## src/rtl/bitcell_pkg.sv

```systemverilog
// Shared definitions for the bitcell latch-array write scheduler.
package bitcell_pkg;

  typedef enum logic [2:0] {
    IDLE   = 3'd0,
    SETUP  = 3'd1,
    PULSE  = 3'd2,
    HOLD   = 3'd3,
    CAPT   = 3'd4,
    VERIFY = 3'd5,
    DONE   = 3'd6
  } state_t;

  localparam logic OP_WR = 1'b1;
  localparam logic OP_RD = 1'b0;

  localparam int DEF_WORDS = 4;
  localparam int DEF_DW    = 4;

endpackage

```

## src/rtl/bitcell_rr_arb2.sv

```systemverilog
// Two-way round-robin arbiter: on contention the requester that was not served last wins.
module bitcell_rr_arb2 (
  input  logic [1:0] req,
  input  logic       rr_last,
  output logic [1:0] gnt
);

  always_comb begin
    gnt    = '0;
    gnt[0] = req[0] & (~req[1] | rr_last);
    gnt[1] = req[1] & (~req[0] | ~rr_last);
  end

endmodule

```

## src/rtl/bitcell_wr_sched.sv

```systemverilog
// Round-robin access scheduler for a shared DQ latch array: setup -> enable pulse -> hold.
// Optional write read-back check enabled by defining WR_VERIFY_EN.
module bitcell_wr_sched
  import bitcell_pkg::*;
#(
  parameter int WORDS     = DEF_WORDS,
  parameter int AW        = 2,
  parameter int DW        = DEF_DW,
  parameter int PULSE_CYC = 2
) (
  input  logic                clk,
  input  logic                rst,
  input  logic [1:0]          req,
  input  logic [1:0]          op,
  input  logic [2*AW-1:0]     addr,
  input  logic [2*DW-1:0]     wdata,
  output logic [1:0]          gnt,
  output logic [1:0]          done,
  output logic [DW-1:0]       rdata,
  output logic                err,
  output logic [DW-1:0]       arr_d,
  output logic [WORDS-1:0]    arr_en,
  input  logic [WORDS*DW-1:0] arr_q
);

  localparam logic [3:0] CNT_RELOAD = 4'(PULSE_CYC - 1);

  state_t           state_q, state_d;
  logic             rr_last_q, rr_last_d;
  logic             win_q, win_d;
  logic             op_q, op_d;
  logic [AW-1:0]    addr_q, addr_d;
  logic [DW-1:0]    wdata_q, wdata_d;
  logic [3:0]       cnt_q, cnt_d;
  logic [1:0]       gnt_d, done_d;
  logic [DW-1:0]    rdata_d, arr_d_d;
  logic [WORDS-1:0] arr_en_d;
  logic [1:0]       arb_gnt;
  logic [WORDS-1:0] word_hit;
  logic [DW-1:0]    word_q;
  logic             arb_win;
`ifdef WR_VERIFY_EN
  logic             err_q, err_d;
`endif

  bitcell_rr_arb2 u_arb (
    .req     (req),
    .rr_last (rr_last_q),
    .gnt     (arb_gnt)
  );

  // Out-of-range addresses match no word: no enable and a zero read-back.
  always_comb begin
    word_hit = '0;
    word_q   = '0;
    for (int unsigned i = 0; i < WORDS; i++) begin
      if (32'(addr_q) == i) begin
        word_hit[i] = 1'b1;
        word_q      = arr_q[i*DW +: DW];
      end
    end
  end

  assign arb_win = arb_gnt[1];

  // Outputs are computed one state ahead so the registered copies line up with the state.
  always_comb begin
    state_d   = state_q;
    rr_last_d = rr_last_q;
    win_d     = win_q;
    op_d      = op_q;
    addr_d    = addr_q;
    wdata_d   = wdata_q;
    cnt_d     = cnt_q;
    gnt_d     = gnt;
    done_d    = '0;
    rdata_d   = rdata;
    arr_d_d   = arr_d;
    arr_en_d  = '0;
`ifdef WR_VERIFY_EN
    err_d     = 1'b0;
`endif
    unique case (state_q)
      IDLE: begin
        if (|arb_gnt) begin
          win_d     = arb_win;
          rr_last_d = arb_win;
          op_d      = op[arb_win];
          addr_d    = arb_win ? addr[2*AW-1:AW] : addr[AW-1:0];
          wdata_d   = arb_win ? wdata[2*DW-1:DW] : wdata[DW-1:0];
          gnt_d     = arb_gnt;
          if (op[arb_win] == OP_WR) arr_d_d = wdata_d;
          state_d   = SETUP;
        end
      end
      SETUP: begin
        if (op_q == OP_WR) begin
          state_d  = PULSE;
          cnt_d    = CNT_RELOAD;
          arr_en_d = word_hit;
        end else begin
          state_d = CAPT;
        end
      end
      PULSE: begin
        if (cnt_q == '0) begin
          state_d = HOLD;
        end else begin
          cnt_d    = cnt_q - 4'd1;
          arr_en_d = word_hit;
        end
      end
      HOLD: begin
`ifdef WR_VERIFY_EN
        state_d = VERIFY;
`else
        state_d        = DONE;
        done_d[win_q]  = 1'b1;
`endif
      end
`ifdef WR_VERIFY_EN
      VERIFY: begin
        err_d         = (word_q != wdata_q);
        rdata_d       = word_q;
        state_d       = DONE;
        done_d[win_q] = 1'b1;
      end
`endif
      CAPT: begin
        rdata_d       = word_q;
        state_d       = DONE;
        done_d[win_q] = 1'b1;
      end
      DONE: begin
        gnt_d   = '0;
        state_d = IDLE;
      end
      default: begin
        gnt_d   = '0;
        state_d = IDLE;
      end
    endcase
  end

  always_ff @(posedge clk) begin
    if (rst) begin
      state_q   <= IDLE;
      rr_last_q <= 1'b1;
      win_q     <= 1'b0;
      op_q      <= OP_RD;
      addr_q    <= '0;
      wdata_q   <= '0;
      cnt_q     <= '0;
      gnt       <= '0;
      done      <= '0;
      rdata     <= '0;
      arr_d     <= '0;
      arr_en    <= '0;
    end else begin
      state_q   <= state_d;
      rr_last_q <= rr_last_d;
      win_q     <= win_d;
      op_q      <= op_d;
      addr_q    <= addr_d;
      wdata_q   <= wdata_d;
      cnt_q     <= cnt_d;
      gnt       <= gnt_d;
      done      <= done_d;
      rdata     <= rdata_d;
      arr_d     <= arr_d_d;
      arr_en    <= arr_en_d;
    end
  end

`ifdef WR_VERIFY_EN
  always_ff @(posedge clk) begin
    if (rst) err_q <= 1'b0;
    else     err_q <= err_d;
  end
  assign err = err_q;
`else
  assign err = 1'b0;
`endif

endmodule

```

## config.mk

```make
export PLATFORM = asap7
export DESIGN_NAME = bitcell_wr_sched
export DESIGN_NICKNAME = d
export VERILOG_FILES = /design/src/rtl/bitcell_pkg.sv /design/src/rtl/bitcell_rr_arb2.sv /design/src/rtl/bitcell_wr_sched.sv
export SDC_FILE = /design/constraint.sdc
export NUM_CORES = 1
export LEC_CHECK = 0
export ABC_AREA = 1
export BUFFER_PORTS_ARGS = -buffer_cell BUFx4_ASAP7_75t_R
export CORE_MARGIN = 1
export CORE_UTILIZATION = 30
export CORNER = TC
export CTS_CLUSTER_DIAMETER = 15
export DETAILED_ROUTE_END_ITERATION = 8
export PLACE_DENSITY = 0.57
export SETUP_SLACK_MARGIN = 20.0
export SYNTH_ARGS = -nofsm -noshare
export SYNTH_HDL_FRONTEND = slang
export SYNTH_SLANG_ARGS = --single-unit
```

## constraint.sdc

```tcl
# times in ps, capacitances in fF
create_clock -name clk -period 199 [get_ports clk]
set_input_delay 39.8 -clock clk [delete_from_list [all_inputs] [get_ports clk]]
set_output_delay 39.8 -clock clk [all_outputs]
set_load 1 [all_outputs]
```

==> impl_results.md, run 1 <==
* Status: complete, but fails checks
* Failing checks: setup timing
* Final Skew at 5.11 ps
* Chip width at roughly 11 um
* Fillers at roughly 400
* Max IR drop VDD at between 4 and 5 mV
* CP Data Arrival Time at about 250 ps
* TritonCTS clock tree: done
* Hold buffer count at cts at 0
* Fin area at 34.4 um^2
* Routed vias/inst at approximately 5.1
* Htree depth at 1
* Die area at roughly 120 um^2
* Total grt overflow at 0
* Cell taking the most area after synthesis: DFFHQNx1
* Number of global-route vias before repair at about 1.8k
* RSZ-0062 raised after global routing: yes
* Max Cap Viol at 0
* Final core utilization at ~45%
* First-pass DRT Iterations at 2
* Post-route setup TNS at -83.4 ps
* Fin cells at about 360
* Cell row count at 32
* YS warnings at 1
* Final hold vios at 0
* Minimum clock period at 206 ps
* Nets at between 300 and 400
* Total Power at about 740 uW
* Post-route clock period utilization at 104%
* Slew Limit Fails at 0
* DR vias at approximately 1.8k
* Post-DR wirelength/cell at 1.33 um
* FFs w/ async S/R, synth at 0%
* Slew margin rel. at approximately four fifths
* Placeable Area at just under 80 um^2
* Seq/Total Area, Yosys at about a third
* Area after DPL at around 33 um^2
* DP Cell Count at approximately 350
* First-pass GRT wire length at 813 um
* Largest net degree at the start of global routing at 15
* Share of layout cells above drive strength 1 at a little under 40%
* Slew @ Worst Pin at 60.7 ps
* Port-buffer cells at slightly below 50
* Root Buffer Master: BUFx2
* Min Hold Slack at roughly 7 ps
* P&R area growth vs syn at 42.0%
* Clock-pin slew on the worst setup and hold paths at 46 ps
* Path type of the worst setup path: register to register
* RD Place Congestion at 0.508
* DR iter-0 viols at 38
* Startpoint types: register
* Hold WC Path Type: primary input to register
* Fmax at 4.85 GHz
* Skew-Pair Late Insertion Delay at 53 ps
* Final worst slack at -7.24 ps
* Final setup violation count at 24
* Cells after Synth at 213
* Post-Syn Area at between 20 and 25 um^2
* Most frequent cells in the layout: 43 x INVx1, 33 x BUFx4, 29 x BUFx3
* Seq cells post-synth at 28
* Sink Count at 28
* Final wirelength at 472 um
* Avg Inst Size Synth at 0.114 um^2
* Worst EP required at ~240 ps
* Commonest non-fill, non-tap cell in the layout: INVx1
* ANT nets after route at 0
* Num CTS Buffers at 3
* Yosys top cell area share at roughly 34%
* PwrDens at 21,400 nW/um^2
* Syn_nets at 247
* Remaining DRCs at 0
* Worst setup EP type: register
* Max Buffers Root-to-Sink at 2
* All-Layer GR Usage at around 5.1%
* CP max FO at 4
* # IOs at 51
* Post-synthesis cell type count at 22
* Leakage at between 30 and 40 nW
* Die H at between 10 and 15 um
* Starting Density at 31.5%
* Synth area leaders: DFFHQNx1 34%, AOI21x1 9.6%, OAI21x1 8.2%, INVx1 8.1%, NAND2x1 7.2%
* Place WS at -18.7 ps
* Ant diodes at 0
* Post-detail-place hpwl at ~400 um
* Top_reg_cell synth: DFFHQNx1
[timing repair]
item                                    4_1_cts  5_1_grt
gates resized for setup                      22        1
setup buffers                                 5        2
endpoints found under the setup margin       44       44
pin swaps                                     9        5
cloned                                        1        0
[report_power, final]
group	switching, mW	internal [mW]
Clock	0.0496	0.0159
Combinational	0.212	0.207
Sequential	0.0260	0.224
[worst max-delay path, cell delays in order, from the launching register on]
cell      delay, ps
DFFHQNx1         73
INVx2            23
AND3x2           40
NAND2x2          15
NAND2x2          17
AND3x1           27
[cell families (layout without fill, tap and decap cells)]
group,Yosys count,in the layout,synth area share [%]
other,1,1,0.181
and+or+nand+nor,72,72,29.4
buffers and inverters,55,133,11.0
xor gates and xnor gates,1,1,0.662
DFF,28,28,33.7
AOI/OAI and AO/OA,56,57,25.0
[final timing paths]
| check | startpoint | to | slack (ps) | cells after the start |
|---|---|---|---|---|
| min | rst | gnt[0] | 7 | 2 |
| min reg2reg | win_q | done[1] | 52 | 1 |
| max | state_q[1] | arr_en[1] | -7 | 5 |
| max reg2reg | state_q[1] | arr_en[1] | -7 | 5 |
[state kept, by name, summed over array words and instances, names as in the netlist]
| register | flops |
|---|---|
| state_q | 3 |
| cnt_q | 4 |
| addr_q | 2 |
| win_q | 1 |
| arr_d | 4 |
| done | 2 |
| rdata | 4 |
| gnt | 2 |
| rr_last_q | 1 |
| arr_en | 4 |
| op_q | 1 |
[synth_stat cells (all sizes together), types with 5 or more instances]
| cell | n |
|---|---|
| INV | 49 |
| AND2 | 9 |
| OAI21 | 17 |
| NOR2 | 19 |
| DFFHQN | 28 |
| BUF | 6 |
| NAND2 | 22 |
| AND3 | 5 |
| OA21 | 5 |
| OR3 | 9 |
| NAND3 | 6 |
| AO21 | 14 |
| AOI21 | 20 |
[area by class of cell]
cell class,instances,area [um^2],share of cell area [%]
flip-flops and latches,28,8.16,23.7
tie cells,1,0.0437,0.127
clock buffers,3,0.219,0.636
well taps,64,1.87,5.43
multi-input cells,130,13.6,39.7
repair buffers,81,8.18,23.8
inverters,49,2.27,6.62
[layer usage]
layer | routed length [um] | up-vias | share of wire, % | global-route usage [%]
M6 | 0 | 0 | 0 | 0
M4 | 48 | 12 | 10 | 2.51
M7 | 0 | - | 0 | 0
M2 | 219 | 926 | 46 | 12.2
M5 | 11 | 0 | 2.3 | 1.47
M1 | - | 822 | - | -
M3 | 193 | 71 | 41 | 8.90
Note: power is estimated with default switching activity, not from simulation.
==> run 2: changes to the inputs <==
--- a/config.mk
+++ b/config.mk
@@ -8,11 +8,11 @@
 export ABC_AREA = 1
 export BUFFER_PORTS_ARGS = -buffer_cell BUFx4_ASAP7_75t_R
 export CORE_MARGIN = 1
-export CORE_UTILIZATION = 30
+export CORE_UTILIZATION = 48
 export CORNER = TC
 export CTS_CLUSTER_DIAMETER = 15
 export DETAILED_ROUTE_END_ITERATION = 8
-export PLACE_DENSITY = 0.57
+export PLACE_DENSITY = 0.8
 export SETUP_SLACK_MARGIN = 20.0
 export SYNTH_ARGS = -nofsm -noshare
 export SYNTH_HDL_FRONTEND = slang
==> constraint.sdc (replaced) <==
# times in ps, capacitances in fF
create_clock -name clk -period 199 [get_ports clk]
set_input_delay 49.75 -clock clk [delete_from_list [all_inputs] [get_ports clk]]
set_output_delay 49.75 -clock clk [all_outputs]
set_load 1 [all_outputs]
==> run 2 against run 1 <==
The flow still finishes with violations (setup timing). Maximum frequency decreased by 3.1%. Flip-flop and latch count unchanged. Register-to-register slack got worse by 7 ps. Die area decreased by 31%. Sequential share of layout area decreased by 0.28 points. Clock power decreased by 4.6%. Largest power group unchanged. Highest routed layer unchanged.
==> impl_results.md, run 2 (synthesis gave the netlist of run 1 again) <==
* Chip width at 9.10 um (-17%)
* Routed vias/inst at 5.43 (+5.5%)
* P&R area growth vs syn at 43.9%
* Number of global-route vias before repair at 1,904 (+5.3%)
* Max Buffers Root-to-Sink at 2 (unchanged)
* Leakage at 33.9 nW (+3.8%)
* RSZ-0062 raised after global routing: yes
* Flop pwr share at 33.1% (-1.0 points)
* CP Data Arrival Time at 249 ps (+2 ps)
* Worst EP required at 236 ps (-5 ps)
* Max IR drop VDD at 6.32 mV (+40%)
* M3 Usage GRT at 15.6% (+6.7 points)
* DR iter-0 viols at 25 (-34%)
* Skew-Pair Late Insertion Delay at 51 ps (-2 ps)
* TritonCTS clock tree: done
* PwrDens at 21,800 nW/um^2 (+2.0%)
* Status: complete, but fails checks
* Power share of the clock group at 8.2% (-0.7 points)
* RD Place Congestion at 0.511 (+0.63%)
* Starting Density at 48.8% (+17 points)
* ANT nets after route at 0 (unchanged)
* Worst setup EP type: register
* Startpoint types: register
* Share of layout cells above drive strength 1 at 41.9% (+2.6 points)
* Root Buffer Master: BUFx2
* All-Layer GR Usage at 7.33% (+2.2 points)
* Num CTS Buffers at 3 (unchanged)
* Htree depth at 1 (unchanged)
* Final Skew at 4.42 ps (-0.690 ps)
* Slowest stage delay, CP at 82 ps (+8 ps)
* Post-DR wirelength/cell at 1.28 um (-3.2%)
* DR vias at 1,900 (+3.8%)
* Total Power at 760 uW (+3.4%)
* Path type of the worst setup path: register to register
* Placeable Area at 49.7 um^2 (-35%)
* Nets at 334 (+1.8%)
* Slowest stage cell, crit path: DFFHQNx2
* Clock-pin slew on the worst setup and hold paths at 44 ps (-2 ps)
* # IOs at 51 (unchanged)
* Post-detail-place hpwl at 371 um (-4.6%)
* First-pass GRT wire length at 783 um (-3.7%)
* Die area at 82.9 um^2 (-31%)
* P_int at 466 uW (+4.1%)
* Port-buffer cells at 49 (unchanged)
* Die H at 9.10 um (-17%)
* Net Switching at 295 uW (+2.4%)
* Ant diodes at 0 (unchanged)
* Max Cap Viol at 0 (unchanged)
* Place WS at -26.0 ps (-7.28 ps)
* Fmax at 4.70 GHz (-3.1%)
* Minimum clock period at 213 ps (+6.66 ps)
* Slew margin rel. at 81.0% (about the same)
* CP max FO at 4 (unchanged)
* Final hold vios at 0 (unchanged)
* Cell row count at 26 (-19%)
* Largest net degree at the start of global routing at 15 (unchanged)
* Fillers at 272 (-34%)
* Gr busiest metal: M3
* Hold WC Path Type: primary input to register
* First-pass DRT Iterations at 2 (unchanged)
* Global routing usage on M2 at 14.6% (+2.4 points)
* Post-route clock period utilization at 107% (+3.3 points)
* Failing checks: setup timing
* Sw Ratio at 38.8% (-0.37 points)
* M4 Resource Use GR at 3.49% (+0.98 points)
* Final setup violation count at 24 (unchanged)
* Final wirelength at 449 um (-4.9%)
* Total grt overflow at 0 (unchanged)
* Final worst slack at -13.9 ps (-6.66 ps)
* Sink Count at 28 (unchanged)
* Commonest non-fill, non-tap cell in the layout: INVx1
* Most frequent cells in the layout: 43 x INVx1, 35 x BUFx3, 33 x BUFx4
* Slew Limit Fails at 0 (unchanged)
* Remaining DRCs at 0 (unchanged)
* Comb pwr share at 58.7% (+1.7 points)
* Slew @ Worst Pin at 60.8 ps (+0.129 ps)
* CP Cell Sequence: BUFx3 > AND3x2 > NAND2x2 > BUFx6f > NAND3x1 > AOI21x1
## run 2: worst max-delay path, delay by kind of cell, from the launching register on
family	cells	cell delay, ps
and+or+nand+nor	3	51
DFF	1	82
AOI/OAI and AO/OA	1	13
buffers and inverters	2	51
## run 2: per-layer routing
layer | vias up | wire [um]
M5 | 0 | 8
M2 | 963 | 158
M4 | 10 | 64
M6 | 0 | 0
M3 | 94 | 216
M7 | - | 0
M1 | 833 | -
## run 2: what timing repair did
| action | CTS | global route |
|---|---|---|
| setup buffers | 9 | 5 |
| gates cloned | 1 | 0 |
| resized for setup | 23 | 5 |
| hold buffers | 0 | 0 |
| endpoints found under the setup margin | 44 | 44 |
| pin swaps | 17 | 6 |
## run 2: layout make-up
| cell class | instances | area [um^2] | share of cell area [%] |
|---|---|---|---|
| inverters | 49 | 2.27 | 6.53 |
| repair buffers | 87 | 8.73 | 25.1 |
| flip-flops and latches | 28 | 8.18 | 23.5 |
| well taps | 52 | 1.52 | 4.35 |
| tie cells | 1 | 0.0437 | 0.126 |
| clock buffers | 3 | 0.219 | 0.628 |
| multi-input cells | 130 | 13.9 | 39.8 |
## run 2: final timing paths
kind	cells past startpoint	to	slack, ps	start
worst max register to register	6	cnt_q[0]	-14	state_q[2]
worst min-delay path	3	addr_q[0]	22	addr[2]
worst min register to register	1	done[1]	53	win_q
worst max-delay path	6	cnt_q[0]	-14	state_q[2]
## run 2: power groups by stage
| stage | combinational (mW) | sequential [mW] | clock [mW] |
|---|---|---|---|
| 2_1_floorplan | 0.264 | 0.257 | 0 |
| 3_3_place_gp | 0.373 | 0.260 | 0 |
| 3_5_place_dp | 0.376 | 0.261 | 0 |
| 4_1_cts | 0.428 | 0.250 | 0.0643 |
| 5_1_grt | 0.467 | 0.254 | 0.0693 |
| 6_report | 0.446 | 0.252 | 0.0625 |
## run 2: through the flow
step	std cells	hold slack, ps	instance area (um^2)	TNS, ps	utilization (%)
3_3_place_gp	332	53.0	32.5	-224	65.4
4_1_cts	345	20.3	34.2	-193	68.8
6_report	350	21.9	34.8	-224	70.2
5_1_grt	350	19.2	34.8	-410	70.2
3_5_place_dp	332	53.5	32.5	-309	65.4
2_1_floorplan	213	52.4	24.3	-113	-
==> run 3: changes to the inputs <==
--- a/config.mk
+++ b/config.mk
@@ -12,7 +12,7 @@
 export CORNER = TC
 export CTS_CLUSTER_DIAMETER = 15
 export DETAILED_ROUTE_END_ITERATION = 8
-export PLACE_DENSITY = 0.8
+export PLACE_DENSITY = 0.77
 export SETUP_SLACK_MARGIN = 20.0
 export SYNTH_ARGS = -nofsm -noshare
 export SYNTH_HDL_FRONTEND = slang
==> constraint.sdc (replaced) <==
# times in ps, capacitances in fF
create_clock -name clk -period 199 [get_ports clk]
set_input_delay 49.75 -clock clk [delete_from_list [all_inputs] [get_ports clk]]
set_output_delay 49.75 -clock clk [all_outputs]
set_load 0.5 [all_outputs]
==> run 3 against run 2 <==
The flow still finishes with violations (setup timing). Die area is the same. Clock skew grew 0.38 ps. Non-clock buffer count shrank 4. Largest cell class unchanged. Highest routed layer unchanged.
==> impl_results.md, run 3 (synthesis gave the netlist of run 1 again) <==
* First-pass DRT Iterations at 2 (unchanged)
* Placeable Area at 49.7 um^2 (unchanged)
* Largest net degree at the start of global routing at 17 (+2)
* TritonCTS clock tree: done
* Sink Count at 28 (unchanged)
* Root Buffer Master: BUFx2
* RD Place Congestion at 0.511 (about the same)
* Routed M2 length at 162 um (+2.5%)
* Skew-Pair Late Insertion Delay at 52 ps (+2 ps)
* Nets at 330 (-1.2%)
* Most frequent cells in the layout: 42 x INVx1, 33 x BUFx4, 29 x BUFx3
* Slew @ Worst Pin at 67.1 ps (+6.26 ps)
* Num CTS Buffers at 3 (unchanged)
* ANT nets after route at 0 (unchanged)
* Max Cap Viol at 0 (unchanged)
* Net Switching at 294 uW (-0.30%)
* Comb pwr share at 57.6% (-1.1 points)
* Chip width at 9.10 um (unchanged)
* Final hold vios at 0 (unchanged)
* Path type of the worst setup path: register to register
* DR WL M4 at 41 um (-36%)
* Highest metal used: M5
* Worst EP required at 246 ps (+11 ps)
* Final worst slack at -8.25 ps (+5.65 ps)
* Multi-input gate area at 13.9 um^2 (-0.11%)
* Hold WC Path Type: primary input to register
* Port-buffer cells at 49 (unchanged)
* Status: complete, but fails checks
* Max Buffers Root-to-Sink at 2 (unchanged)
* Fillers at 272 (unchanged)
* # IOs at 51 (unchanged)
* Routed vias/inst at 5.35 (-1.4%)
* RSZ-0062 raised after global routing: yes
* Final core utilization at 69.9% (-0.29 points)
* Starting Density at 48.8% (unchanged)
* Slew Limit Fails at 0 (unchanged)
* Share of layout cells above drive strength 1 at 41.4% (-0.59 points)
* P_int at 460 uW (-1.3%)
* Number of global-route vias before repair at 1,947 (+2.3%)
* PwrDens at 21,700 nW/um^2 (-0.49%)
* Post-route clock period utilization at 104% (-2.8 points)
* Htree depth at 1 (unchanged)
* P&R area growth vs syn at 43.3%
* Clock-pin slew on the worst setup and hold paths at 48 ps (+4 ps)
* Startpoint types: register
* Failing checks: setup timing
* Worst setup EP type: register
* Max IR drop VDD at 5.16 mV (-18%)
* Commonest non-fill, non-tap cell in the layout: INVx1
* Die H at 9.10 um (unchanged)
* DR iter-0 viols at 32 (+28%)
* CP Data Arrival Time at 254 ps (+5 ps)
* Slew margin rel. at 79.0% (-2.0 points)
* Sw Ratio at 39.0% (+0.24 points)
* Leakage at 33.8 nW (-0.31%)
* DR vias at 1,857 (-2.3%)
* Post-DR wirelength/cell at 1.30 um (+1.3%)
* Storage cell area at 8.16 um^2 (-0.18%)
* Post-route setup TNS at -121 ps (+104 ps)
* Total grt overflow at 0 (unchanged)
* Final Skew at 4.79 ps (+0.379 ps)
* Final setup violation count at 20 (-17%)
* Post-detail-place hpwl at 381 um (+2.7%)
* CP max FO at 4 (unchanged)
* Minimum clock period at 207 ps (-5.65 ps)
* Fmax at 4.83 GHz (+2.7%)
* Remaining DRCs at 0 (unchanged)
* Cell row count at 26 (unchanged)
* First-pass GRT wire length at 800 um (+2.2%)
* Power share of the clock group at 9.2% (+1.0 points)
* All-Layer GR Usage at 7.70% (+0.37 points)
* Final wirelength at 451 um (+0.45%)
* Die area at 82.9 um^2 (unchanged)
* Flop pwr share at 33.2% (about the same)
* M3 wire length at 220 um (+1.9%)
* Ant diodes at 0 (unchanged)
[run 3: stage by stage]
stage | hold WS, ps | total power, mW | setup slack [ps] | std cells | area (um^2)
6_report | 18.6 | 0.754 | -8.25 | 347 | 34.7
5_1_grt | 15.9 | 0.784 | -14.8 | 347 | 34.7
4_1_cts | 17.2 | 0.755 | -9.31 | 346 | 34.6
3_5_place_dp | 55.1 | 0.640 | -16.6 | 336 | 32.9
3_3_place_gp | 55.3 | 0.637 | -14.0 | 336 | 32.9
2_1_floorplan | 52.4 | 0.517 | -14.0 | 213 | 24.3
[run 3: repair_timing]
action | CTS | global route
pin swaps | 23 | 4
resized for setup | 32 | 0
setup buffers | 5 | 1
gates cloned | 1 | 0
hold buffers | 0 | 0
endpoints found under the setup margin | 44 | 44
[run 3: layout make-up]
cell class                      instances  share of cell area [%]
Tap cell                               52                    4.37
Clock inverter                          1                   0.210
Timing Repair Buffer                   83                    24.5
Sequential cell                        28                    23.5
Multi-Input combinational cell        130                    40.0
Clock buffer                            3                   0.630
Inverter                               49                    6.68
Tie cell                                1                   0.126
[run 3: critical path, cell delays in order, from the launching register on]
cell and delay (ps):
DFFHQNx1 74, NAND3x1 36, NOR2x2 21, BUFx3 23, OAI21x1 15, OAI21x1 19, NOR2x2 12
[run 3: worst paths after layout]
kind         startpoint        end  slack (ps)  cells past startpoint
max reg2reg  state_q[1]   arr_d[0]          -8                      6
min             addr[0]  addr_q[0]          19                      3
max          state_q[1]   arr_d[0]          -8                      6
min reg2reg       win_q    done[1]          53                      1
[run 3: layer usage]
metal | global-route usage [%] | vias up
M7 | 0 | -
M3 | 15.5 | 76
M5 | 3.49 | 0
M1 | - | 827
M6 | 0 | 0
M4 | 3.44 | 30
M2 | 15.1 | 924
[run 3: power by group through the flow]
stage | Combinational [mW] | Sequential, mW | Clock (mW)
2_1_floorplan | 0.260 | 0.257 | 0
3_3_place_gp | 0.378 | 0.259 | 0
3_5_place_dp | 0.381 | 0.259 | 0
4_1_cts | 0.434 | 0.251 | 0.0704
5_1_grt | 0.455 | 0.253 | 0.0761
6_report | 0.434 | 0.250 | 0.0690
